**config.mk**
```make
export PLATFORM = ihp-sg13g2
export DESIGN_NAME = gfx256_wr_arbiter
export DESIGN_NICKNAME = d
export VERILOG_FILES = /design/src/rtl/gfx256_wr_arbiter.sv
export SDC_FILE = /design/constraint.sdc
export NUM_CORES = 1
export LEC_CHECK = 0
export ABC_AREA = 1
export CORE_AREA = 25 25 441 651
export DETAILED_ROUTE_END_ITERATION = 12
export DIE_AREA = 0 0 466 676
export DONT_BUFFER_PORTS = 1
export SLEW_MARGIN = 30
export SYNTH_ARGS = -nofsm -noshare
export SYNTH_HDL_FRONTEND = slang
export SYNTH_SLANG_ARGS = --single-unit
```
**constraint.sdc**
```tcl
create_clock -name clk_i -period 1.7 [get_ports clk_i]
set_input_delay 0.51 -clock clk_i [delete_from_list [all_inputs] [get_ports clk_i]]
set_output_delay 0.51 -clock clk_i [all_outputs]
set_load 0.02 [all_outputs]
```
**src/rtl/gfx256_wr_arbiter.sv**
```systemverilog
// Purpose : round-robin arbiter sharing one 256-bit wishbone write port among NREQ requesters.
// Latency : write pulse in cycle 0 -> m_write_o in cycle 2 when idle; req_ack_o one cycle after m_ack_i.
// Backpres: one buffered write per requester; a pulse while that buffer is full is dropped and flags ovf_o.
// Option  : define GFX256_WR_ARB_PRIO_EN for fixed priority (requester 0 highest) instead of round-robin.
module gfx256_wr_arbiter #(
  parameter int NREQ = 3,
  parameter int RRW  = 3
) (
  input  logic                clk_i,
  input  logic                rst_i,
  input  logic [NREQ-1:0]     req_write_i,
  input  logic [NREQ*32-1:0]  req_addr_i,
  input  logic [NREQ*32-1:0]  req_sel_i,
  input  logic [NREQ*256-1:0] req_dat_i,
  output logic [NREQ-1:0]     req_ack_o,
  output logic                m_write_o,
  output logic [31:0]         m_addr_o,
  output logic [31:0]         m_sel_o,
  output logic [255:0]        m_dat_o,
  input  logic                m_ack_i,
  output logic                busy_o,
  output logic [NREQ-1:0]     ovf_o
);

  localparam logic [RRW-1:0] LAST = RRW'(NREQ - 1);

  typedef enum logic [1:0] {
    ST_IDLE     = 2'd0,
    ST_WAIT_ACK = 2'd1,
    ST_DONE     = 2'd2
  } state_t;

  state_t r_state, w_state_nxt;

  logic [NREQ-1:0] r_pending, r_ovf, r_ack;
  logic [31:0]     r_buf_addr [NREQ];
  logic [31:0]     r_buf_sel  [NREQ];
  logic [255:0]    r_buf_dat  [NREQ];
  logic [RRW-1:0]  r_rr_ptr, r_gnt;
  logic            r_m_write;
  logic [31:0]     r_m_addr, r_m_sel;
  logic [255:0]    r_m_dat;

  logic [RRW-1:0]  w_ptr, w_gnt, w_win;
  logic            w_win_vld, w_load, w_ack_take;
  logic [NREQ-1:0] w_ack_vec, w_accept, w_drop;
  logic [31:0]     w_sel_addr, w_sel_sel;
  logic [255:0]    w_sel_dat;

  // Pointers that can exceed NREQ-1 (non power-of-2 NREQ) are folded onto the last requester.
  assign w_ptr = (r_rr_ptr > LAST) ? LAST : r_rr_ptr;
  assign w_gnt = (r_gnt > LAST) ? LAST : r_gnt;

  // The master ack only counts while a write is actually outstanding.
  assign w_ack_take = (r_state == ST_WAIT_ACK) && m_ack_i;

  // Per-requester ack/accept/drop decode; a pulse coinciding with its own ack refills the buffer.
  always_comb begin
    w_ack_vec = '0;
    w_accept  = '0;
    w_drop    = '0;
    for (int i = 0; i < NREQ; i++) begin
      w_ack_vec[i] = w_ack_take && (w_gnt == RRW'(i));
      w_accept[i]  = req_write_i[i] && (!r_pending[i] || w_ack_vec[i]);
      w_drop[i]    = req_write_i[i] && r_pending[i] && !w_ack_vec[i];
    end
  end

  // Winner selection among pending requesters.
  always_comb begin
    int best;
    int d;
    w_win     = LAST;
    w_win_vld = 1'b0;
    best      = NREQ;
    d         = 0;
`ifdef GFX256_WR_ARB_PRIO_EN
    for (int i = NREQ - 1; i >= 0; i--) begin
      if (r_pending[i]) begin
        w_win     = RRW'(i);
        w_win_vld = 1'b1;
      end
    end
`else
    // Distance from the slot after rr_ptr; the smallest distance wins.
    for (int i = 0; i < NREQ; i++) begin
      if (r_pending[i]) begin
        d = (i + 2 * NREQ - 1 - int'(w_ptr)) % NREQ;
        if (d < best) begin
          best      = d;
          w_win     = RRW'(i);
          w_win_vld = 1'b1;
        end
      end
    end
`endif
  end

  // Steer the winning buffer onto the master-side load path.
  always_comb begin
    w_sel_addr = r_buf_addr[0];
    w_sel_sel  = r_buf_sel[0];
    w_sel_dat  = r_buf_dat[0];
    for (int i = 0; i < NREQ; i++) begin
      if (w_win == RRW'(i)) begin
        w_sel_addr = r_buf_addr[i];
        w_sel_sel  = r_buf_sel[i];
        w_sel_dat  = r_buf_dat[i];
      end
    end
  end

  // State register.
  always_ff @(posedge clk_i) begin
    if (rst_i) r_state <= ST_IDLE;
    else       r_state <= w_state_nxt;
  end

  // Next state; DONE inserts one idle cycle between master cycles.
  always_comb begin
    w_state_nxt = r_state;
    w_load      = 1'b0;
    case (r_state)
      ST_IDLE: begin
        if (w_win_vld) begin
          w_load      = 1'b1;
          w_state_nxt = ST_WAIT_ACK;
        end
      end
      ST_WAIT_ACK: if (m_ack_i) w_state_nxt = ST_DONE;
      ST_DONE:     w_state_nxt = ST_IDLE;
      default:     w_state_nxt = ST_IDLE;
    endcase
  end

  // Control and master-side registers; reset discards pending writes and any in-flight cycle.
  always_ff @(posedge clk_i) begin
    if (rst_i) begin
      r_pending <= '0;
      r_ovf     <= '0;
      r_ack     <= '0;
      r_rr_ptr  <= LAST;
      r_gnt     <= LAST;
      r_m_write <= 1'b0;
      r_m_addr  <= '0;
      r_m_sel   <= '0;
      r_m_dat   <= '0;
    end else begin
      r_pending <= (r_pending & ~w_ack_vec) | w_accept;
      r_ovf     <= r_ovf | w_drop;
      r_ack     <= w_ack_vec;
      if (w_load) begin
        r_gnt     <= w_win;
        r_m_write <= 1'b1;
        r_m_addr  <= w_sel_addr;
        r_m_sel   <= w_sel_sel;
        r_m_dat   <= w_sel_dat;
      end
      if (w_ack_take) begin
        r_m_write <= 1'b0;
        r_rr_ptr  <= w_gnt;
      end
    end
  end

  // Write buffers carry data only; validity lives in r_pending, so they need no reset.
  always_ff @(posedge clk_i) begin
    for (int i = 0; i < NREQ; i++) begin
      if (w_accept[i]) begin
        r_buf_addr[i] <= req_addr_i[32*i +: 32];
        r_buf_sel[i]  <= req_sel_i[32*i +: 32];
        r_buf_dat[i]  <= req_dat_i[256*i +: 256];
      end
    end
  end

  assign req_ack_o = r_ack;
  assign m_write_o = r_m_write;
  assign m_addr_o  = r_m_addr;
  assign m_sel_o   = r_m_sel;
  assign m_dat_o   = r_m_dat;
  assign ovf_o     = r_ovf;
  assign busy_o    = (|r_pending) || (r_state != ST_IDLE);

endmodule

```
# Word level (Yosys, flattened, before mapping)
# Memory sizes are Yosys's and may differ from the RTL's.
# Index checks and enable logic that the tools add are counted.
# word_totals
ff_bits,338
latch_bits,0
ram_bits,960
romBits,0
in_bits,966
out_inout_bits,328
word_cells,99
mem_count,3
# classes
add_sub_neg,3
mul,0
div_mod_pow,3
n_lt_le_gt_ge,5
n_eq_ne,7
shifts,0
muxes,35
bitwise,4
reduce_logical,29
# memory_table
name,words,word_bits,rd,rd_ports_with_merged_regs,write_ports,line,rtl
r_buf_dat,3,256,3,0,3,38,logic [255:0] r_buf_dat [NREQ];
r_buf_addr,3,32,3,0,3,36,logic [31:0] r_buf_addr [NREQ];
r_buf_sel,3,32,3,0,3,37,logic [31:0] r_buf_sel [NREQ];
# op_table
operator,count
$mux W256,2
$mux W32,8
$mod A32 B3 Y32 const B,3
$lt A32 B32 Y1,2
$lt A32 B3 Y1 const B,1
$mux W3,6
$mux W1,14
$logic_and A1 B1 Y1,13
$sub A3 B3 Y4 const A,3
$mux W2,4
$eq A3 B1 Y1 const B,2
$eq A3 B2 Y1 const B,2
$gt A3 B2 Y1 const B,2
$logic_not A1 Y1,6
$or A3 B3 Y3,2
$logic_or A1 B1 Y1,4
$ne A2 B2 Y1 const B,2
$pmux W2 S2,1
$and A3 B3 Y3,1
$logic_not A3 Y1,1
$not A3 Y3,1
$reduce_or A3 Y1,1
$eq A2 B1 Y1 const B,1
$logic_not A2 Y1,1
other kinds (3),3

# Depth between registers and ports, before layout
# Gate-level depths: netlist of the first run.
# depth
depth_word,16
depth_mapped,14
mapped_depth_nobuf,8

# Worst setup path before layout of the first run
# Ideal clock, no wire load.
# synth_path
kind,input port to flip-flop
start,in m_ack_i
end,"mem r_buf_addr[1][0], in the netlist r_buf_addr[0][32]"
setup_ns,0.126
arrival_ns,1.335
required_ns,1.574
path_slack_ns,0.239
stages,12
n_path_buf,6
cell_sequence,nand3_1 > buf_4 > inv_4 > nand3_1 > buf_4 > nand2_2 > nand2_2 > buf_8 > buf_16 > buf_16 > buf_16 > o21ai_1
# synth_rtl
element,line,rtl
from (decl),20,"input logic m_ack_i,"
to (decl),36,

# Final worst setup path of the first run
# layout_path
start,reg r_pending[1]
end,"reg r_m_dat[96], in the netlist m_dat_o[96]"
# layout_via
elab_chain_len,7
elab_cells_between_ends,14
classes_between,order compare: 1; eq/ne: 2; mux: 11
# layout_lines
element,line,rtl
from (decl),35,"logic [NREQ-1:0] r_pending, r_ovf, r_ack;"
from (signal assigned),149,r_pending <= (r_pending & ~w_ack_vec) | w_accept;
$mux W32,87,if (r_pending[i]) begin
$lt A32 B32 Y1,89,if (d < best) begin
$mux W3,89,
$mux W3,87,
$eq A3 B1 Y1,105,if (w_win == RRW'(i)) begin
$mux W256 (2 in series),105,
to (signal assigned),157,r_m_dat <= w_sel_dat;
to (decl),42,logic [255:0] r_m_dat;
# Several ways; a longest one is shown, not always the timed one.
# A chain may end at the register's enable or synchronous reset.

==> impl_metrics.ini, run 1 <==
[timing]
timing.fmax_mhz = 633
setup_viol_count_final = 0
fin_crit_sh = 0.929
slew_violations = 0
skew_ns = 0.0139
relSlewSlack = 0.848
worst_pin_slew_ns = 0.382
fanout_violations = 1
setup_slack_ns = 0.121
whs_ns = 0.152
rsz0062_at_grt = yes
hold_viol = 0
min_period_ns = 1.58

[critical_path]
critPathSlowestCell = dfrbpq_2
cp.required_ns = 2.00
crit_type = reg2reg
worstPathArrival_ns = 1.88
reg2reg_slack_ns = 0.12
cp_max_fo = 8
start_kind = register
crit_chain = nor3_2 > buf_1 > nor3_2 > inv_4 > buf_8 > buf_2 > buf_1 > buf_1 > nand2_1 > a21oi_1
max_stage_delay_ns = 0.21
cp_common_cell = buf_1
endpoint_kind = register
critPathBufInv = 6
cp_top_family = buffers and inverters

[detailed_routing]
wl_per_cell_um = 34.3
routed_wl_um = 319000
viasPerCell = 5.69
dr_wl_metal3_um = 140000
drt-metal2-wl_um = 163000
drt_first_pass_iters = 5
ant_nets = 0
drc = 0
top_layer = Metal5
drt_iter0_drc = 3717
dr_total_vias = 52900
wl_metal4_um = 15300

[placed_design]
pre_cts_slack_ns = -0.280
placed_cells = 9074
io_buffers = 0
gp_congestion = 0.666
post-dp-hpwl_um = 269000

[pwr]
p_leak_nw = 8450
power.density_nw_per_um2 = 623
power.total_mw = 84.7
ir_drop_v = 0.0248

[status]
status = finished, violations left
violations = max-fanout violations

[synthesis]
syn_area_per_cell_sq_um = 15.7
syn_area_sq_um = 116000
ys_seq_elements = 1296
synth.area.top_cells = dfrbpq_1 55%, a21oi_1 10%, nand2_1 8.0%
synth_warnings = 4
yosysTopAreaCell = dfrbpq_1
synth_cells = 7373
yosysMostFrequentCell = dfrbpq_1
synthTopCellsByCount = 1296 x dfrbpq_1, 1291 x a21oi_1, 1284 x nand2_1
ys.flop_type = dfrbpq_1
synth_cell_type_count = 21
synth.top_cell.area_share = 0.547
synth_seq_area_share = 0.547

[cts]
clk_pin_slew_ns = 0.02
numCtsBuffers = 211
postCtsHoldBufs = 0
h-tree-depth = 5
cts_tree = built
clk_path_buf_depth = 4
cts_root_buf = buf_16
clk_latency_ns = 0.44
cts.sinks = 1296

[floorplan]
die_h_um = 676
row_count = 165
tapCellCount = 0
die_area_sq_um = 315000
io_pins = 1294
die_w_um = 466
core_sq_um = 259000
initial_utilization = 0.448

[global_routing]
global_route.usage.total = 0.127
grt_pass1_wl_um = 440000
grt_pass1_vias = 51900
grt_antenna_before_repair = 4
grt.overflow.total = 0
grt_max_degree = 335

[final_layout]
final_layout_size_suffix_gt1_frac = 0.0842
syn_to_final_growth_pct = 17.3
nNetsFinal = 10300
fin_cells = 9293

[worst_hold_path]
hold_path_class = in2reg

[job]
drv_cap = 0
## registers in the layout (all words and copies together) (netlist names), 32 cells and up
name / cells
r_buf_dat: 768
m_dat_o: 256
r_buf_addr: 96
r_buf_sel: 96
m_addr_o: 32
m_sel_o: 32
## repair_timing
| item | 4_1_cts | 5_1_grt |
|---|---|---|
| pin swaps | 1 | 4 |
| endpoints found under the setup margin | 288 | 179 |
| resized for setup | 5 | 27 |
| setup buffers | 1 | 5 |
## metrics by stage
step           instance area, sq um  utilization  TNS [ns]
6_report                     136000        0.525         0
5_1_grt                      136000        0.525   -0.0227
4_1_cts                      136000        0.525         0
3_5_place_dp                 126000        0.487    -24.02
3_3_place_gp                 126000        0.487    -16.97
2_1_floorplan                125000            -         0
## cell usage in the layout, fill, tap and decap left out, types with 2 or more instances in the layout
cell / count
a21oi_2: 2
nor2_2: 100
buf_2: 193
nand2_2: 11
buf_1: 534
buf_16: 226
buf_8: 108
a21oi_1: 1289
nand2b_1: 3
nor2_1: 866
nand2_1: 1279
buf_4: 133
o21ai_1: 323
nor3_2: 4
nand3_1: 328
nor3_1: 321
dfrbpq_1: 1295
inv_4: 3
inv_1: 975
tiehi: 1296
## layout make-up
cell class | count | area, sq um
Sequential cell | 1296 | 63500
Antenna cell | 1 | 5.44
Fill cell | 14600 | 123000
Inverter | 979 | 5350
Clock buffer | 213 | 9660
Multi-Input combinational cell | 4527 | 37400
Tie cell | 1296 | 9410
Timing Repair Buffer | 981 | 10700
## per-layer routing
metal | track usage | up-vias
Metal2 | 0.314 | 24200
Metal5 | 0.000194 | -
Metal3 | 0.199 | 1627
Metal1 | - | 27000
Metal4 | 0.00608 | 12
## kinds of logic (layout without fill, tap and decap cells)
kind of cell / count (synthesis) / after routing / share of synthesized area
and+or+nand+nor: 2913 / 2913 / 0.196
buffers and inverters: 1549 / 2173 / 0.130
AOI/OAI and AO/OA: 1614 / 1614 / 0.126
other: 1 / 1297 / 0.0000626
DFF: 1296 / 1296 / 0.547
## power breakdown
part / switching, mW / internal (mW)
logic: 5.75 / 3.39
registers: 2.12 / 45.8
clock network: 9.40 / 18.2
## path summary, 6_finish.rpt
| check | startpoint | endpoint | depth (start not counted) |
|---|---|---|---|
| max | r_pending[1] | m_dat_o[96] | 10 |
| min | rst_i | m_dat_o[240] | 1 |
| max reg2reg | r_pending[1] | m_dat_o[96] | 10 |
| min reg2reg | r_buf_dat[0][405] | r_buf_dat[0][405] | 2 |
## worst register-to-register path: cells and delay by family, from the launching register on
| family | cells | stage delay, ns |
|---|---|---|
| buffers and inverters | 6 | 0.87 |
| AOI/OAI and AO/OA | 1 | 0.09 |
| and+or+nand+nor | 3 | 0.27 |
| DFF | 1 | 0.21 |
Power figures use the tool's default switching activity.
==> run 2, diff against run 1 <==
Settings changed: CORE_AREA 25 25 441 651 to 22 22 438 648, CTS_BUF_LIST set to sg13g2_buf_8, DIE_AREA 0 0 466 676 to 0 0 460 670.
==> run 2 against run 1 <==
The flow still finishes with violations (max-fanout violations). Flip-flop and latch count did not move. Clock skew rose by 0.0052 ns. Wire length rose by 0.52%. Sequential power barely moved. Die area fell by 2.2%. Worst setup slack got worse by 0.097 ns. Combinational power rose by 12%. Cell count rose by 7.1%. Sequential share of layout area fell by 1.9 points. Design area rose by 4.2%. Utilization rose by 2.2 points. Critical endpoint is now busy_o. Clock-buffer cell count rose by 2.
==> impl_metrics.ini, run 2 (synthesis gave the netlist of run 1 again) <==
[status]
status = finished, violations left
violations = max-fanout violations

[detailed_routing]
viasPerCell = 5.67
drt_first_pass_iters = 5
ant_nets = 0
dr_total_vias = 56400
dr_wl_metal3_um = 138000
drt_iter0_drc = 4251
wl_per_cell_um = 32.2
routed_wl_um = 321000
drc = 0
wl_metal4_um = 20700
drt-metal2-wl_um = 161000

[critical_path]
start_kind = register
worstPathArrival_ns = 1.17
cp_max_fo = 2
reg2reg_slack_ns = 0.13
endpoint_kind = output port
crit_type = reg2out
cp.required_ns = 1.19

[timing]
rsz0062_at_grt = yes
skew_ns = 0.0191
slew_violations = 0
setup_viol_count_final = 0
whs_ns = 0.120
worst_pin_slew_ns = 0.596
hold_viol = 0
fin_crit_sh = 0.986
fanout_violations = 1
min_period_ns = 1.68
relSlewSlack = 0.762
timing.fmax_mhz = 596

[final_layout]
top_register = r_buf_dat
final_common_cell = tiehi
syn_to_final_growth_pct = 22.2
nNetsFinal = 10900
largest_reg_flops = 768
fin_util = 0.547
fin_cells = 9953
fillers = 14100
final_layout_size_suffix_gt1_frac = 0.0765
final_cell_mix = 1296 x tiehi, 1293 x dfrbpq_1, 1291 x a21oi_1

[placed_design]
io_buffers = 0
gp_congestion = 0.683
post-dp-hpwl_um = 262000
placed_cells = 9044

[floorplan]
core_sq_um = 259000
tapCellCount = 0
die_h_um = 670
row_count = 165
die_w_um = 460
io_pins = 1294
die_area_sq_um = 308000
initial_utilization = 0.447

[cts]
cts_tree = built
clk_pin_slew_ns = 0.04
numCtsBuffers = 212
cts_root_buf = buf_8
clk_latency_ns = 0.51
clk_path_buf_depth = 4
cts.sinks = 1296
h-tree-depth = 5

[global_routing]
grt_pass1_vias = 51900
grt.overflow.total = 0
grt_antenna_before_repair = 4
grt_max_degree = 335
global_route.usage.total = 0.126
grt_pass1_wl_um = 432000

[pwr]
power.density_nw_per_um2 = 532
ir_drop_v = 0.0153
p_leak_nw = 8220

[worst_hold_path]
hold_path_class = in2reg

[job]
drv_cap = 0
[run 2: cell types whose count changed in the layout (fill, tap and decap cells not counted), moves of 4 or more]
cell           previous run  this run
buf_1                   534       542
buf_16                  226        12
buf_2                   193       202
buf_4                   133       123
buf_8                   108       288
dlygate4sd3_1             0       684
nand2_1                1279      1275
nand2_2                  11        15
nor2_1                  866       860
nor2_2                  100       106
[run 2: layer usage]
layer   track usage  part of all wire  vias to the layer above
Metal1            -                 -                    28300
Metal2        0.308              0.50                    25800
Metal3        0.197              0.43                     2248
Metal4      0.00970             0.065                       32
Metal5     0.000507           0.00096                        -
[run 2: what timing repair did]
| item | in CTS | in global routing |
|---|---|---|
| hold endpoints to repair | 116 | 569 |
| setup endpoints to repair | 6 | 320 |
| pin swaps | 2 | 6 |
| gates resized for setup | 17 | 75 |
| setup buffers | 6 | 4 |
| cloned | 0 | 0 |
| hold buffers | 116 | 568 |
[run 2: cell type report]
| type | instances | area, sq um | area share |
|---|---|---|---|
| flip-flops and latches | 1296 | 63500 | 0.448 |
| tie cells | 1296 | 9410 | 0.0663 |
| diodes | 1 | 5.44 | 0.0000384 |
| clock inverters | 3 | 23.6 | 0.000166 |
| multi-input cells | 4527 | 37400 | 0.264 |
| clock buffers | 215 | 5070 | 0.0358 |
| inverters | 979 | 5350 | 0.0377 |
| repair buffers | 1636 | 21000 | 0.148 |
[run 2: worst paths after layout]
path | start | endpoint | cells past startpoint
worst max-delay path | r_pending[1] | busy_o | 2
worst min register to register | r_buf_sel[0][54] | r_buf_sel[0][54] | 2
worst min-delay path | req_dat_i[265] | r_buf_dat[0][265] | 2
worst max register to register | r_pending[1] | m_dat_o[122] | 12
[run 2: through the flow]
stage | power, mW | TNS [ns] | setup slack (ns) | area [sq um]
detailed placement | 56.9 | -3.71 | -0.169 | 125000
finish | 75.5 | 0 | 0.0234 | 142000
CTS | 74.2 | -0.627 | -0.109 | 132000
global placement | 56.6 | -0.354 | -0.0476 | 125000
floorplan | 54.2 | 0 | 0.239 | 125000
global route | 78.1 | -1.51 | -0.197 | 142000
[run 2: critical path: stages (launching register included)]
cell,delay (ns)
dfrbpq_2,0.19
nor3_2,0.13
nand3_1,0.34
[run 2: report_power, final]
group          total [mW]  switching, mW  internal [mW]
logic                10.2           6.10           4.12
clock network        17.4           8.03           9.35
registers            47.9           2.13           45.7
total                75.5           16.3           59.2
==> run 3, diff against run 2 <==
Settings changed: BUFFER_PORTS_ARGS set to -buffer_cell sg13g2_buf_2, DONT_BUFFER_PORTS 1 to not set, PLACE_DENSITY set to 0.68.
Clock period 1.7 ns to 2.1 ns, I/O delays scaled along.
==> run 3 against run 2 <==
Sequential share of layout area rose by 0.29 points. Highest routed layer unchanged. Critical path depth rose by 1. Utilization fell by 0.35 points. Flip-flop and latch count is the same. Via count increased by 1.3%. The run still ends with max-fanout violations unresolved.
==> impl_metrics.ini, run 3 (synthesis gave the netlist of run 1 again) <==
[status]
status = finished, violations left
violations = max-fanout violations

[timing]
relSlewSlack = 0.894
slew_violations = 0
whs_ns = 0.287
worst_pin_slew_ns = 0.266
min_period_ns = 1.89
setup_viol_count_final = 0
rsz0062_at_grt = no
fanout_violations = 1
setup_tns_ns = 0
setup_slack_ns = 0.210
skew_ns = 0.0182
timing.fmax_mhz = 529
fin_crit_sh = 0.900
hold_viol = 0

[pwr]
power.density_nw_per_um2 = 434
p_leak_nw = 8090
ir_drop_v = 0.0183

[floorplan]
initial_utilization = 0.447
die_area_sq_um = 308000
core_sq_um = 259000
io_pins = 1294
die_h_um = 670
row_count = 165
die_w_um = 460
tapCellCount = 0

[global_routing]
grt.overflow.total = 0
global_route.usage.total = 0.132
grt_antenna_before_repair = 2
grt_pass1_wl_um = 456000
grt_max_degree = 17
grt_pass1_vias = 56800

[critical_path]
cp_top_family = simple AND/OR/NAND/NOR gates
max_stage_delay_ns = 0.23
worstPathArrival_ns = 1.26
endpoint_kind = output port
cp.required_ns = 1.47
start_kind = register
critPathSlowestCell = dfrbpq_1
crit_type = reg2out
critPathBufInv = 1
cp_max_fo = 4
crit_chain = nor3_2 > nand3_1 > buf_2

[cts]
h-tree-depth = 5
clk_pin_slew_ns = 0.03
cts_root_buf = buf_8
postCtsHoldBufs = 0
numCtsBuffers = 212
cts.sinks = 1296
cts_tree = built
clk_path_buf_depth = 4
clk_latency_ns = 0.50

[placed_design]
io_buffers = 1293
gp_congestion = 0.704
post-dp-hpwl_um = 278000
pre_cts_slack_ns = -0.103

[detailed_routing]
dr_total_vias = 57100
wl_per_cell_um = 30.8
dr_wl_metal3_um = 141000
routed_wl_um = 325000
ant_nets = 0
drc = 0
wl_metal4_um = 18600
viasPerCell = 5.41
drt-metal2-wl_um = 165000
drt_first_pass_iters = 5
drt_iter0_drc = 3508

[final_layout]
final_common_cell = buf_2
largest_reg_flops = 768
antenna_cells = 0
fin_util = 0.543
top_register = r_buf_dat
final_layout_size_suffix_gt1_frac = 0.175
nNetsFinal = 11500
final_cell_mix = 1413 x buf_2, 1296 x tiehi, 1295 x dfrbpq_1
syn_to_final_growth_pct = 21.4

[worst_hold_path]
hold_path_class = reg2reg

[job]
drv_cap = 0
==> run 3: cell count changes in the layout (fill, tap and decap cells not counted), sizes merged <==
cell         delta
dlygate4sd3   -684
buf          +1288
antennanp       -1
==> run 3: cell type report <==
class | count | area, sq um
clock buffers | 215 | 5070
flip-flops and latches | 1296 | 63500
tie cells | 1296 | 9410
fillers | 14800 | 118000
repair buffers | 2240 | 20100
multi-input cells | 4527 | 37400
inverters | 979 | 5350
clock inverters | 3 | 29.0
==> run 3: worst paths after layout <==
| path | end | start | cells after the start | slack [ns] |
|---|---|---|---|---|
| hold / removal | r_buf_dat[0][272] | r_buf_dat[0][272] | 2 | 0.29 |
| hold reg to reg | r_buf_dat[0][272] | r_buf_dat[0][272] | 2 | 0.29 |
| setup / recovery | busy_o | r_pending[0] | 3 | 0.21 |
| setup reg to reg | m_dat_o[84] | r_pending[1] | 10 | 0.29 |
==> run 3: routing by layer <==
metal   vias to the layer above  GRT usage  share of wire
Metal2                    26000      0.322           0.51
Metal5                        -          0        0.00026
Metal4                       10     0.0106          0.057
Metal1                    29500          -              -
Metal3                     1728      0.205           0.43
==> run 3: through the flow <==
stage	instances	total power, mW	cell area [sq um]
after floorplan	8668	43.9	125000
after global placement	10300	47.1	136000
after detailed placement	10300	47.3	136000
after CTS	10600	61.2	141000
after global routing	10600	63.3	141000
final	10600	61.2	141000
==> run 3: what timing repair did <==
action,in CTS,in global routing
resized for setup,0,2
setup buffers,0,2
endpoints found under the setup margin,0,17
==> run 3: report_power, final <==
part           internal (mW)  switching [mW]
Clock                   7.57            6.45
Combinational           3.29            5.91
Sequential              37.0           0.920
Total                   47.9            13.3
==> run 3: worst reg2reg max path: cells and delay by family, from the launching register on <==
family          cells  stage delay (ns)
flops               1             0.25
buf+inv             4             0.87
compound gates      2             0.17
simple gates        4             0.39
